File: config.mk
export PLATFORM = asap7
export DESIGN_NAME = fixed_point_alu_arbiter_flat
export DESIGN_NICKNAME = d
export VERILOG_FILES = /design/src/rtl/fixed_point_alu_arbiter_if.sv /design/src/rtl/fixed_point_alu_arbiter.sv /design/src/flat_wrapper.sv
export SDC_FILE = /design/constraint.sdc
export NUM_CORES = 1
export LEC_CHECK = 0
export BUFFER_PORTS_ARGS = -buffer_cell BUFx2_ASAP7_75t_R
export CORE_ASPECT_RATIO = 2
export CORE_MARGIN = 2
export CORE_UTILIZATION = 40
export CORNER = WC
export DETAILED_ROUTE_END_ITERATION = 8
export HOLD_SLACK_MARGIN = 15.0
export MAX_ROUTING_LAYER = M5
export PLACE_DENSITY = 0.74
export SYNTH_ARGS = -nofsm -noshare
export SYNTH_HDL_FRONTEND = slang
export SYNTH_SLANG_ARGS = --single-unit
File: constraint.sdc
# times in ps, capacitances in fF
create_clock -name clk -period 330 [get_ports clk]
set_input_delay 33 -clock clk [delete_from_list [all_inputs] [get_ports clk]]
set_output_delay 33 -clock clk [all_outputs]
set_load 2 [all_outputs]
File: src/rtl/fixed_point_alu_arbiter_if.sv
// -----------------------------------------------------------------------------
// fixed_point_alu_arbiter_if
//   Bundle of client request/response signals and ALU sequencing signals
//   around the shared fixed-point ALU.
//
//   master modport : the arbiter (drives req_ready, resp_*, alu_start/op/a/b)
//   slave modport  : the environment (clients and ALU)
//
//   Client side : req_valid, req_ready, req_op, req_a, req_b,
//                 resp_valid, resp_result, resp_error
//   ALU side    : alu_start, alu_done, alu_op, alu_a, alu_b, alu_result
// -----------------------------------------------------------------------------
interface fixed_point_alu_arbiter_if #(
  parameter int REQUESTERS   = 2,
  parameter int NUMBER_WIDTH = 16
);
  logic [REQUESTERS-1:0]              req_valid;
  logic [REQUESTERS-1:0]              req_ready;
  logic [3*REQUESTERS-1:0]            req_op;
  logic [NUMBER_WIDTH*REQUESTERS-1:0] req_a;
  logic [NUMBER_WIDTH*REQUESTERS-1:0] req_b;
  logic [REQUESTERS-1:0]              resp_valid;
  logic [NUMBER_WIDTH-1:0]            resp_result;
  logic                               resp_error;
  logic                               alu_start;
  logic                               alu_done;
  logic [2:0]                         alu_op;
  logic [NUMBER_WIDTH-1:0]            alu_a;
  logic [NUMBER_WIDTH-1:0]            alu_b;
  logic [NUMBER_WIDTH-1:0]            alu_result;

  modport master (
    input  req_valid, req_op, req_a, req_b, alu_done, alu_result,
    output req_ready, resp_valid, resp_result, resp_error,
           alu_start, alu_op, alu_a, alu_b
  );

  modport slave (
    output req_valid, req_op, req_a, req_b, alu_done, alu_result,
    input  req_ready, resp_valid, resp_result, resp_error,
           alu_start, alu_op, alu_a, alu_b
  );
endinterface

File: src/rtl/fixed_point_alu_arbiter.sv
// -----------------------------------------------------------------------------
// fixed_point_alu_arbiter
//   Shares one fixed-point ALU between REQUESTERS clients. One client is
//   granted at a time in round-robin order; its op/a/b are registered onto the
//   ALU inputs, alu_start is pulsed, alu_done is awaited, and the result is
//   returned to the owning client with a one-cycle resp_valid pulse.
//
// Ports:
//   clk  : clock, all logic on posedge
//   rst  : asynchronous active-high reset (drops any in-flight operation)
//   bus  : fixed_point_alu_arbiter_if.master
//          req_valid/req_ready/req_op/req_a/req_b  client requests (one-hot ready)
//          resp_valid/resp_result/resp_error       response to owning client
//          alu_start/alu_op/alu_a/alu_b            registered ALU command
//          alu_done/alu_result                     ALU completion
//
// Optional feature (macro FIXED_POINT_ALU_ARBITER_TIMEOUT_EN):
//   When defined, WAIT gives up after TIMEOUT_CYCLES cycles without alu_done
//   and responds with resp_result=0, resp_error=1. When undefined, WAIT waits
//   indefinitely and resp_error is constant 0.
// -----------------------------------------------------------------------------
module fixed_point_alu_arbiter #(
  parameter int REQUESTERS            = 2,
  parameter int INTEGER_PART_WIDTH    = 8,
  parameter int FRACTIONAL_PART_WIDTH = 8,
  parameter int TIMEOUT_CYCLES        = 255
) (
  input  logic                          clk,
  input  logic                          rst,
  fixed_point_alu_arbiter_if.master     bus
);

  localparam int NUMBER_WIDTH = INTEGER_PART_WIDTH + FRACTIONAL_PART_WIDTH;
  localparam int PTR_W        = (REQUESTERS > 1) ? $clog2(REQUESTERS) : 1;
  localparam logic [REQUESTERS-1:0] ONE_HOT0 = REQUESTERS'(1);

  if (REQUESTERS < 1 || REQUESTERS > 8 || TIMEOUT_CYCLES < 1) begin : g_param_check
    $error("fixed_point_alu_arbiter: REQUESTERS must be 1..8 and TIMEOUT_CYCLES >= 1");
  end

  typedef enum logic [1:0] {IDLE, START, WAIT, RESPOND} state_t;

  state_t                  state;
  state_t                  state_nxt;
  logic [PTR_W-1:0]        rr_ptr;
  logic [PTR_W-1:0]        owner;
  logic [PTR_W-1:0]        winner;
  logic [PTR_W-1:0]        cand;
  logic                    found;
  int                      search_idx;

  logic                    accept;
  logic                    done_seen;
  logic                    timeout_hit;

  logic [2:0]              alu_op_r;
  logic [NUMBER_WIDTH-1:0] alu_a_r;
  logic [NUMBER_WIDTH-1:0] alu_b_r;
  logic [NUMBER_WIDTH-1:0] resp_result_r;

  // Round-robin search: first valid requester starting at rr_ptr, wrapping.
  always_comb begin
    found      = 1'b0;
    winner     = '0;
    cand       = '0;
    search_idx = 0;
    for (int k = 0; k < REQUESTERS; k++) begin
      search_idx = int'(rr_ptr) + k;
      if (search_idx >= REQUESTERS) search_idx = search_idx - REQUESTERS;
      cand = PTR_W'(search_idx);
      if (!found && bus.req_valid[cand]) begin
        found  = 1'b1;
        winner = cand;
      end
    end
  end

`ifdef FIXED_POINT_ALU_ARBITER_TIMEOUT_EN
  localparam int TO_W = $clog2(TIMEOUT_CYCLES + 1);
  logic [TO_W-1:0] to_cnt;
  logic            resp_error_r;

  // Counts completed WAIT cycles; the TIMEOUT_CYCLES-th WAIT cycle without
  // alu_done is the last one before RESPOND.
  assign timeout_hit = (state == WAIT) && !bus.alu_done &&
                       (to_cnt == TO_W'(TIMEOUT_CYCLES - 1));

  always_ff @(posedge clk or posedge rst) begin
    if (rst) begin
      to_cnt <= '0;
    end else if (state == START) begin
      to_cnt <= '0;
    end else if (state == WAIT) begin
      to_cnt <= to_cnt + TO_W'(1);
    end
  end

  always_ff @(posedge clk or posedge rst) begin
    if (rst) begin
      resp_error_r <= 1'b0;
    end else if (done_seen) begin
      resp_error_r <= 1'b0;
    end else if (timeout_hit) begin
      resp_error_r <= 1'b1;
    end
  end

  assign bus.resp_error = resp_error_r;
`else
  assign timeout_hit    = 1'b0;
  assign bus.resp_error = 1'b0;
`endif

  // FSM state register
  always_ff @(posedge clk or posedge rst) begin
    if (rst) begin
      state <= IDLE;
    end else begin
      state <= state_nxt;
    end
  end

  // FSM next state and handshake outputs
  always_comb begin
    state_nxt      = state;
    bus.req_ready  = '0;
    bus.alu_start  = 1'b0;
    bus.resp_valid = '0;
    accept         = 1'b0;
    done_seen      = 1'b0;
    unique case (state)
      IDLE: begin
        if (found) begin
          bus.req_ready = ONE_HOT0 << winner;
          accept        = 1'b1;
          state_nxt     = START;
        end
      end
      START: begin
        // Any alu_done seen here belongs to a stale operation and is ignored.
        bus.alu_start = 1'b1;
        state_nxt     = WAIT;
      end
      WAIT: begin
        if (bus.alu_done) begin
          done_seen = 1'b1;
          state_nxt = RESPOND;
        end else if (timeout_hit) begin
          state_nxt = RESPOND;
        end
      end
      RESPOND: begin
        bus.resp_valid = ONE_HOT0 << owner;
        state_nxt      = IDLE;
      end
      default: state_nxt = IDLE;
    endcase
  end

  // Grant bookkeeping and registered ALU command / response result
  always_ff @(posedge clk or posedge rst) begin
    if (rst) begin
      rr_ptr        <= '0;
      owner         <= '0;
      alu_op_r      <= '0;
      alu_a_r       <= '0;
      alu_b_r       <= '0;
      resp_result_r <= '0;
    end else begin
      if (accept) begin
        owner    <= winner;
        alu_op_r <= bus.req_op[int'(winner)*3 +: 3];
        alu_a_r  <= bus.req_a[int'(winner)*NUMBER_WIDTH +: NUMBER_WIDTH];
        alu_b_r  <= bus.req_b[int'(winner)*NUMBER_WIDTH +: NUMBER_WIDTH];
        if (int'(winner) == REQUESTERS - 1) begin
          rr_ptr <= '0;
        end else begin
          rr_ptr <= winner + PTR_W'(1);
        end
      end
      if (done_seen) begin
        resp_result_r <= bus.alu_result;
      end else if (timeout_hit) begin
        resp_result_r <= '0;
      end
    end
  end

  assign bus.alu_op      = alu_op_r;
  assign bus.alu_a       = alu_a_r;
  assign bus.alu_b       = alu_b_r;
  assign bus.resp_result = resp_result_r;

endmodule

File: src/flat_wrapper.sv
// flat-port wrapper written by rule: the top's interface ports become plain ports
module fixed_point_alu_arbiter_flat 
#(
  parameter int REQUESTERS            = 2,
  parameter int INTEGER_PART_WIDTH    = 8,
  parameter int FRACTIONAL_PART_WIDTH = 8,
  parameter int TIMEOUT_CYCLES        = 255
)
  (clk, rst, bus_req_valid, bus_req_op, bus_req_a, bus_req_b, bus_alu_done, bus_alu_result, bus_req_ready, bus_resp_valid, bus_resp_result, bus_resp_error, bus_alu_start, bus_alu_op, bus_alu_a, bus_alu_b);
  fixed_point_alu_arbiter_if #(.REQUESTERS(REQUESTERS), .NUMBER_WIDTH((16))) bus_i ();
  input  logic clk;
  input  logic rst;
  input wire logic [$bits(bus_i.req_valid)-1:0] bus_req_valid;
  input wire logic [$bits(bus_i.req_op)-1:0] bus_req_op;
  input wire logic [$bits(bus_i.req_a)-1:0] bus_req_a;
  input wire logic [$bits(bus_i.req_b)-1:0] bus_req_b;
  input wire logic [$bits(bus_i.alu_done)-1:0] bus_alu_done;
  input wire logic [$bits(bus_i.alu_result)-1:0] bus_alu_result;
  output wire logic [$bits(bus_i.req_ready)-1:0] bus_req_ready;
  output wire logic [$bits(bus_i.resp_valid)-1:0] bus_resp_valid;
  output wire logic [$bits(bus_i.resp_result)-1:0] bus_resp_result;
  output wire logic [$bits(bus_i.resp_error)-1:0] bus_resp_error;
  output wire logic [$bits(bus_i.alu_start)-1:0] bus_alu_start;
  output wire logic [$bits(bus_i.alu_op)-1:0] bus_alu_op;
  output wire logic [$bits(bus_i.alu_a)-1:0] bus_alu_a;
  output wire logic [$bits(bus_i.alu_b)-1:0] bus_alu_b;
  assign bus_i.req_valid = bus_req_valid;
  assign bus_i.req_op = bus_req_op;
  assign bus_i.req_a = bus_req_a;
  assign bus_i.req_b = bus_req_b;
  assign bus_i.alu_done = bus_alu_done;
  assign bus_i.alu_result = bus_alu_result;
  assign bus_req_ready = bus_i.req_ready;
  assign bus_resp_valid = bus_i.resp_valid;
  assign bus_resp_result = bus_i.resp_result;
  assign bus_resp_error = bus_i.resp_error;
  assign bus_alu_start = bus_i.alu_start;
  assign bus_alu_op = bus_i.alu_op;
  assign bus_alu_a = bus_i.alu_a;
  assign bus_alu_b = bus_i.alu_b;
  fixed_point_alu_arbiter #(.REQUESTERS(REQUESTERS), .INTEGER_PART_WIDTH(INTEGER_PART_WIDTH), .FRACTIONAL_PART_WIDTH(FRACTIONAL_PART_WIDTH), .TIMEOUT_CYCLES(TIMEOUT_CYCLES)) u_core (.clk(clk), .rst(rst), .bus(bus_i));
endmodule
==> reports/metrics.cfg, run 1 <==
[run_status]
status=complete, but fails checks
violations=negative setup slack

[worst_setup_path]
path_class=reg2out
crit_path_frequent_cell=BUFx6f
cp.required_ps=297
start_kind=register
critical_path.slowest_cell=DFFASRHQNx1
cpPeakStageDelay_ps=105
crit_family=flip-flops
critPathBufInv=2
critical_path.cell_chain=AND2x4, OA211x2, BUFx6f, BUFx6f
setup.worst_path.end_class=output port
critPathMaxFanout=3
crit_arrival_ps=348

[sta]
drv_slew=0
final.setup.tns_ps=-986
worst_slew_pin_slew_ps=244
period_minus_slack_ps=381
rsz0062_at_grt=yes
fin_ws_ps=-50.7
fin_crit_sh_pct=115
finalSetupViolCount=41
worst_clock_skew_ps=5.50
final_hold_viol_count=0
whs_ps=32.9
clock.fmax_mhz=2630
max_slew_margin_pct=23.6

[detailed_routing]
drt-total-wl_mm=1.34
drtAntennaViolNets=0
drc_errors=0
first_iter_violations=160
viasPerCell=5.68
via_count=4002
drt_first_pass_iters=4
detail_route.wl_per_cell_um=1.90

[synth]
ys_seq_area_share_pct=55.8
synth_flop_cell=DFFASRHQNx1
synth_warnings=1
yosysTopAreaCellShare_pct=55.8
ys_types=20
synth.most_common_cell=INVx1
ys_seq_elements=55
syn_area_um2=37.4
synth_area_leaders=DFFASRHQNx1 (56%), AO222x2 (16%), INVx1 (8.9%)
syn_inst=231
async_flop_share_pct=100
yosysTopAreaCell=DFFASRHQNx1
syn_avg_cell_area_um2=0.162
synth_common_cells=INVx1 (76), DFFASRHQNx1 (55), AO222x2 (35)

[power]
power.density_nw_per_um2=12900
p_leak_nw=671
vdd_drop_max_v=0.00309

[global_routing]
grt_max_degree=56
overflow=0
grt_pass1_wl_mm=1.89
grt_pass1_vias=3490
grt_use_total_pct=9.90

[cells_and_area]
nets=694
layout-drive-gt1-share_pct=62.9
multi_input_area_um2=10.9
area_growth_pct=78.8
n_antenna_cell=0
fillers=437
seqCellArea_um2=20.8
fin_cells=704

[die]
ioPinCount=148
core-area_um2=91.1
fp.dieH_um=17.7
die_w_um=10.8
fp-row-count=50
dieArea_um2=192
initial_utilization_pct=41.0

[placement]
post-dp-hpwl_um=855
port_buffers=146
dp_cells=527
gp_congestion=0.624
pre_cts_ws_ps=-0.404

[clocking]
clkTransAtPathRegs_ps=44
cts_tree=built
cts_root_buf=BUFx4
cts_sinks=55
cts_max_path_buffers=2
clock_latency_ps=83
htreeDepth=2
cts_buffers=5

[flow_run]
max_cap_violations=0

[hold_path]
holdCritPathClass=in2async

==> tightest hold or removal path, cell delays in order <==
cell   delay, ps
BUFx2         24
BUFx2         30
INVx3         91
==> cell families (layout without fill, tap and decap cells) <==
group	count (synthesis)	in the layout	synth area share [%]
AOI/OAI and AO/OA	56	56	22.8
xor gates and xnor gates	1	1	0.429
buffers and inverters	95	414	14.9
DFF	55	55	55.8
other	2	56	0.234
and+or+nand+nor	22	22	5.93
==> registers in the layout, indices dropped and copies added (netlist names) <==
| signal | cells |
|---|---|
| u_core.state | 2 |
| u_core.bus.resp_result | 16 |
| u_core.rr_ptr | 1 |
| u_core.owner | 1 |
| u_core.bus.alu_a | 16 |
| u_core.bus.alu_b | 16 |
| u_core.bus.alu_op | 3 |
==> area by class of cell <==
class                      instances  share of cell area (%)
tie                               56                    3.66
multi-input combinational         79                    16.4
clock buffer                       8                    1.40
timing repair buffer             330                    38.0
inverter                          76                    5.08
sequential                        55                    31.2
tap                              100                    4.36
==> metal layers <==
layer | global-route usage (%) | up-vias | wire length [um] | part of all wire, %
M2 | 16.6 | 2061 | 455 | 34
M3 | 13.5 | 404 | 587 | 44
M5 | 2.76 | 0 | 58 | 4.3
M6 | - | 0 | 0 | 0
M7 | - | - | 0 | 0
M4 | 4.72 | 56 | 237 | 18
M1 | - | 1481 | - | -
==> repair_timing <==
| action | in CTS | in global routing |
|---|---|---|
| gates resized for setup | 25 | 15 |
| hold endpoints to repair | 106 | 24 |
| cloned | 0 | 2 |
| hold buffers | 109 | 48 |
| endpoints found under the setup margin | 7 | 53 |
| pin swaps | 4 | 4 |
| setup buffers | 7 | 5 |
==> metrics by stage <==
step                      total power [mW]  utilization [%]  cell area, um^2
final                                0.860             73.4             66.9
after CTS                            0.834             68.8             62.7
after global placement               0.705             57.7             52.5
after floorplan                      0.594                -             40.2
after global routing                 0.890             73.4             66.9
after detailed placement             0.709             57.7             52.5
==> cell usage in the layout, fill, tap and decap left out, types with 2 or more instances in the layout <==
cell	instances
BUFx4	5
BUFx6f	11
AOI21x1	16
TIEHIx1	55
BUFx3	10
AO21x1	2
AND2x4	2
DFFASRHQNx1	55
OA211x2	2
BUFx2	308
BUFx8	2
OR3x1	2
BUFx12f	2
INVx1	74
AND4x1	16
AO222x2	35
==> worst paths after layout <==
kind	from	end	slack (ps)	cells past startpoint
min reg2reg	u_core.bus.resp_result[15]	u_core.bus.resp_result[15]	84	1
max	u_core.state[0]	bus_req_ready[1]	-51	4
max reg2reg	u_core.state[0]	u_core.bus.alu_op[1]	-42	6
min in group clk	bus_req_b[26]	u_core.bus.alu_b[10]	34	4
max in group asynchronous	rst	u_core.bus.alu_a[5]	239	3
min	rst	u_core.bus.alu_b[4]	33	3
==> where the power goes <==
group          switching, mW  internal [mW]  total (mW)
Clock                 0.0448         0.0397      0.0846
Combinational          0.223          0.253       0.476
Sequential            0.0351          0.264       0.299
Total                  0.303          0.556       0.860
No activity file was read; power rests on OpenSTA's default activity.
==> inputs of run 2 (changes only) <==
PLACE_DENSITY = 0.71   (was 0.74)
RECOVER_POWER = 25   (was unset)
clock period = 405 ps   (was 330 ps; I/O delays follow)
==> reports/metrics.cfg, run 2 (synthesized netlist as in run 1, its figures left out) <==
[worst_setup_path]
path_class=reg2reg
setup.worst_path.end_class=register
cp.required_ps=491  ; +194 ps
crit_arrival_ps=482  ; +135 ps
critPathBufInv=3  ; +1
critical_path.cell_chain=AND2x4, OA211x2, BUFx2, BUFx2, AO222x2, BUFx2
critical_path.slowest_cell=DFFASRHQNx1
cpPeakStageDelay_ps=106  ; about the same
crit_family=compound AO/OA/AOI/OAI gates
critPathMaxFanout=11  ; +8
crit_path_frequent_cell=BUFx2
start_kind=register

[sta]
period_minus_slack_ps=397
clock.fmax_mhz=2520
max_slew_margin_pct=-122  ; -150 points
finalSetupViolCount=0  ; -100%
whs_ps=17.9  ; -15.0 ps
rsz0062_at_grt=yes
fin_crit_sh_pct=97.9
final_hold_viol_count=0  ; unchanged
drv_slew=56  ; +56
worst_clock_skew_ps=6.97  ; +1.48 ps
worst_slew_pin_slew_ps=710  ; +466 ps

[global_routing]
grt_use_total_pct=9.59  ; -0.31 points
grt_pass1_wl_mm=1.82  ; -3.5%
grtUsagem4_pct=5.97  ; +1.2 points
grt_pass1_vias=3397  ; -2.7%
grt_max_degree=56  ; unchanged
use_m3_pct=13.2  ; -0.37 points
grt_util_m2_pct=14.8  ; -1.8 points
overflow=0  ; unchanged
gr-max-usage-layer=M2

[clocking]
clock_latency_ps=86  ; +2 ps
htreeDepth=2  ; unchanged
clkTransAtPathRegs_ps=44  ; about the same
cts_root_buf=BUFx4
cts_sinks=55  ; unchanged
cts_tree=built
cts_max_path_buffers=2  ; unchanged
cts_buffers=5  ; unchanged

[die]
dieArea_um2=192  ; unchanged
fp-row-count=50  ; unchanged
core-area_um2=91.1  ; unchanged
ioPinCount=148  ; unchanged
initial_utilization_pct=41.0  ; unchanged
fp.dieH_um=17.7  ; unchanged
die_w_um=10.8  ; unchanged

[power]
vdd_drop_max_v=0.00308  ; -0.51%
p_seq_share_pct=33.1  ; -1.7 points
p_switching_uw=257  ; -15%
p_int_uw=478  ; -14%
p_leak_nw=644  ; -4.0%
clkPwrFrac_pct=10.1  ; +0.3 points
power.density_nw_per_um2=11200  ; -13%
p_sw_share_pct=35.0  ; -0.28 points
p_comb_share_pct=56.8  ; +1.4 points

[cells_and_area]
nets=683  ; -1.6%
fin_cells=693  ; -1.6%
n_antenna_cell=0  ; unchanged
layout-drive-gt1-share_pct=62.1  ; -0.86 points
area_growth_pct=75.7
layout_common_cells=BUFx2 (308), INVx1 (75), DFFASRHQNx1 (55), TIEHIx1 (55), AO222x2 (35)
fillers=456  ; +4.3%
final_common_cell=BUFx2
stdcell_area_um2=65.7  ; -1.7%

[flow_run]
max_cap_violations=1  ; +1

[detailed_routing]
drt-total-wl_mm=1.31  ; -1.9%
drc_errors=0  ; unchanged
route.m3.wl_um=596  ; +1.5%
viasPerCell=5.60  ; -1.5%
via_count=3881  ; -3.0%
detail_route.wl_per_cell_um=1.89  ; -0.31%
wl_m2_um=440  ; -3.3%
drt_first_pass_iters=4  ; unchanged
first_iter_violations=157  ; -1.9%
drtAntennaViolNets=0  ; unchanged
dr_wl_m4_um=217  ; -8.4%

[run_status]
status=complete, but fails checks
violations=max-capacitance violations, max-slew violations

[placement]
post-dp-hpwl_um=844  ; -1.3%
place_area_um2=52.2  ; -0.58%
port_buffers=146  ; unchanged
dp_cells=525  ; -0.38%
gp_congestion=0.610  ; -2.3%

[hold_path]
holdCritPathClass=in2reg

## run 2: changes by cell type in the layout (fill, tap and decap cells not counted), sizes merged
cell     change
CKINVDC      +1
BUF         -12
## run 2: final cells by class
| cell class | count | area [um^2] | area share, % |
|---|---|---|---|
| repair buffers | 319 | 24.0 | 36.6 |
| flip-flops and latches | 55 | 20.8 | 31.7 |
| multi-input cells | 79 | 10.9 | 16.6 |
| inverters | 76 | 3.35 | 5.10 |
| well taps | 100 | 2.92 | 4.44 |
| tie cells | 56 | 2.45 | 3.73 |
| clock buffers | 7 | 0.889 | 1.35 |
| clock inverters | 1 | 0.321 | 0.488 |
## run 2: power by group through the flow
| stage | clock network, mW | logic, mW | registers (mW) |
|---|---|---|---|
| 6_report | 0.0743 | 0.418 | 0.244 |
| 5_1_grt | 0.0781 | 0.439 | 0.247 |
| 4_1_cts | 0.0749 | 0.398 | 0.243 |
| 3_5_place_dp | 0 | 0.326 | 0.247 |
| 3_3_place_gp | 0 | 0.323 | 0.246 |
| 2_1_floorplan | 0 | 0.235 | 0.244 |
## run 2: worst paths after layout
kind	depth (start not counted)	slack, ps	start	to
max	6	8	u_core.state[1]	u_core.bus.alu_b[7]
min	4	18	bus_alu_result[13]	u_core.bus.resp_result[13]
max reg2reg	6	8	u_core.state[1]	u_core.bus.alu_b[7]
min reg2reg	1	83	u_core.bus.resp_result[3]	u_core.bus.resp_result[3]
max in group asynchronous	3	113	rst	u_core.bus.alu_op[0]
min in group asynchronous	3	180	rst	u_core.bus.alu_b[1]
## run 2: worst register-to-register path, stage by stage, from the launching register on
cell,delay [ps]
DFFASRHQNx1,106
AND2x4,41
OA211x2,62
BUFx2,35
BUFx2,49
AO222x2,73
BUFx2,32
## run 2: stage by stage
step,util [%],setup slack [ps],TNS (ps),power [mW]
2_1_floorplan,-,48.9,0,0.479
3_3_place_gp,57.3,66.8,0,0.569
3_5_place_dp,57.3,65.8,0,0.572
4_1_cts,68.1,0.459,0,0.716
5_1_grt,72.1,-3.30,-3.30,0.764
6_report,72.1,8.32,0,0.736
## run 2: what timing repair did
item / CTS / global route
pin swaps: 2 / 3
gates resized for setup: 12 / 5
endpoints found under the hold margin: 78 / 42
hold buffers: 108 / 42
endpoints found under the setup margin: 4 / 4
setup buffers: 3 / 5
cloned: 1 / 1
## run 2: layer usage
metal / part of all wire (%) / vias to the layer above
M4: 17 / 55
M1: - / 1459
M3: 45 / 342
M2: 34 / 2025
M5: 4.5 / 0
M7: 0 / -
M6: 0 / 0
==> inputs of run 3 (changes only) <==
MAX_ROUTING_LAYER = unset   (was M5)
PLACE_DENSITY = 0.8   (was 0.71)
==> reports/metrics.cfg, run 3 (synthesized netlist as in run 1, its figures left out) <==
[run_status]
status=complete, but fails checks
violations=max-slew violations

[sta]
period_minus_slack_ps=394  ; -2.74 ps
worst_clock_skew_ps=6.36  ; -0.609 ps
worst_slew_pin_slew_ps=697  ; -12.6 ps
drv_slew=56  ; unchanged
max_slew_margin_pct=-118  ; +4.0 points
final_hold_viol_count=0  ; unchanged
fin_crit_sh_pct=97.3  ; -0.68 points
rsz0062_at_grt=no
final.setup.tns_ps=0  ; unchanged
whs_ps=16.4  ; -1.42 ps
clock.fmax_mhz=2540  ; +0.70%
finalSetupViolCount=0  ; unchanged

[cells_and_area]
layout_common_cells=BUFx2 (294), INVx1 (75), DFFASRHQNx1 (55), TIEHIx1 (55), AO222x2 (35)
fin_cells=672  ; -3.0%
area_growth_pct=69.1
final_common_cell=BUFx2
n_antenna_cell=0  ; unchanged
nets=662  ; -3.1%
layout-drive-gt1-share_pct=60.7  ; -1.4 points

[die]
die_w_um=10.8  ; unchanged
fp-row-count=50  ; unchanged
core-area_um2=91.1  ; unchanged
ioPinCount=148  ; unchanged
fp.dieH_um=17.7  ; unchanged
dieArea_um2=192  ; unchanged
initial_utilization_pct=41.0  ; unchanged

[worst_setup_path]
crit_family=compound AO/OA/AOI/OAI gates
path_class=reg2reg
crit_path_frequent_cell=BUFx2
cpPeakStageDelay_ps=107  ; +2 ps
crit_arrival_ps=477  ; -6 ps
start_kind=register
critical_path.slowest_cell=DFFASRHQNx1
critPathBufInv=2  ; -1
setup.worst_path.end_class=register
critical_path.cell_chain=AND2x4, OA211x2, BUFx2, AO222x2, BUFx2
critPathMaxFanout=14  ; +3
cp.required_ps=488  ; -3 ps

[placement]
dp_cells=519  ; -1.1%
gp_congestion=0.570  ; -6.6%
post-dp-hpwl_um=833  ; -1.2%
port_buffers=146  ; unchanged

[detailed_routing]
drc_errors=0  ; unchanged
viasPerCell=5.75  ; +2.6%
dr_wl_m4_um=226  ; +4.1%
detail_route.wl_per_cell_um=1.97  ; +4.0%
via_count=3863  ; -0.46%
drt-total-wl_mm=1.32  ; +0.84%
drt_first_pass_iters=4  ; unchanged
wl_m2_um=437  ; -0.68%
drtAntennaViolNets=0  ; unchanged
first_iter_violations=107  ; -32%
route.m3.wl_um=589  ; -1.2%

[clocking]
clock_latency_ps=85  ; about the same
htreeDepth=2  ; unchanged
cts_sinks=55  ; unchanged
cts_max_path_buffers=2  ; unchanged
clkTransAtPathRegs_ps=44  ; about the same
cts_buffers=5  ; unchanged
cts_root_buf=BUFx4
cts_tree=built

[global_routing]
grt_pass1_vias=3452  ; +1.6%
grt_pass1_wl_mm=1.90  ; +4.3%
overflow=0  ; unchanged
grt_max_degree=56  ; unchanged
grt_use_total_pct=7.63  ; -2.0 points

[power]
p_leak_nw=592  ; -8.2%
power.density_nw_per_um2=11200  ; about the same
power.total_uw=709  ; -3.7%
vdd_drop_max_v=0.00275  ; -11%

[flow_run]
max_cap_violations=0  ; -1

[hold_path]
holdCritPathClass=in2reg

==> run 3: cell count changes in the layout (fill, tap and decap cells not counted), sizes merged <==
cell | previous run | this run
INV | 76 | 77
OA211 | 2 | 4
CKINVDC | 1 | 0
BUF | 326 | 303
==> run 3: worst paths after layout <==
kind                                      startpoint                         to  slack [ps]  cells past startpoint
hold reg to reg            u_core.bus.resp_result[6]  u_core.bus.resp_result[6]          83                      1
hold / removal                     bus_alu_result[0]  u_core.bus.resp_result[0]          16                      4
setup / recovery                     u_core.state[0]       u_core.bus.alu_a[10]          11                      5
min in group asynchronous                        rst       u_core.bus.alu_a[14]         171                      3
max in group asynchronous                        rst  u_core.bus.resp_result[4]         111                      3
setup reg to reg                     u_core.state[0]       u_core.bus.alu_a[10]          11                      5
==> run 3: cell type report <==
class                      instances  area [um^2]
clock inverter                     1        0.102
inverter                          76         3.34
tie                               56         2.45
timing repair buffer             296         21.7
multi-input combinational         81         11.1
fill                             423         27.9
sequential                        55         20.8
clock buffer                       7        0.758
tap                              100         2.92
==> run 3: routing by layer <==
layer  GRT usage (%)  share of wire, %
M7                 0                 0
M2              15.5                33
M4              5.54                17
M3              14.1                44
M5              2.49               5.3
M6                 0                 0
==> run 3: repair_timing <==
action	CTS	global route
hold endpoints to repair	85	33
setup endpoints to repair	4	2
resized for setup	3	2
setup buffers	1	2
pin swaps	3	1
gates cloned	2	0
hold buffers	107	33
==> run 3: power breakdown <==
group	total [mW]	internal, mW	switching (mW)
sequential	0.244	0.216	0.0288
combinational	0.398	0.211	0.186
clock	0.0661	0.0272	0.0389
==> run 3: tightest hold or removal path: stages <==
cell	delay, ps
BUFx2	23
INVx1	11
AND4x1	43
AOI21x1	14
==> run 3: through the flow <==
step	worst slack [ps]	area (um^2)	util (%)
after global placement	41.4	51.6	56.7
after floorplan	48.9	39.8	-
after detailed placement	38.4	51.6	56.7
after CTS	-12.5	60.7	66.6
final	11.1	63.2	69.4
after global routing	3.90	63.2	69.4
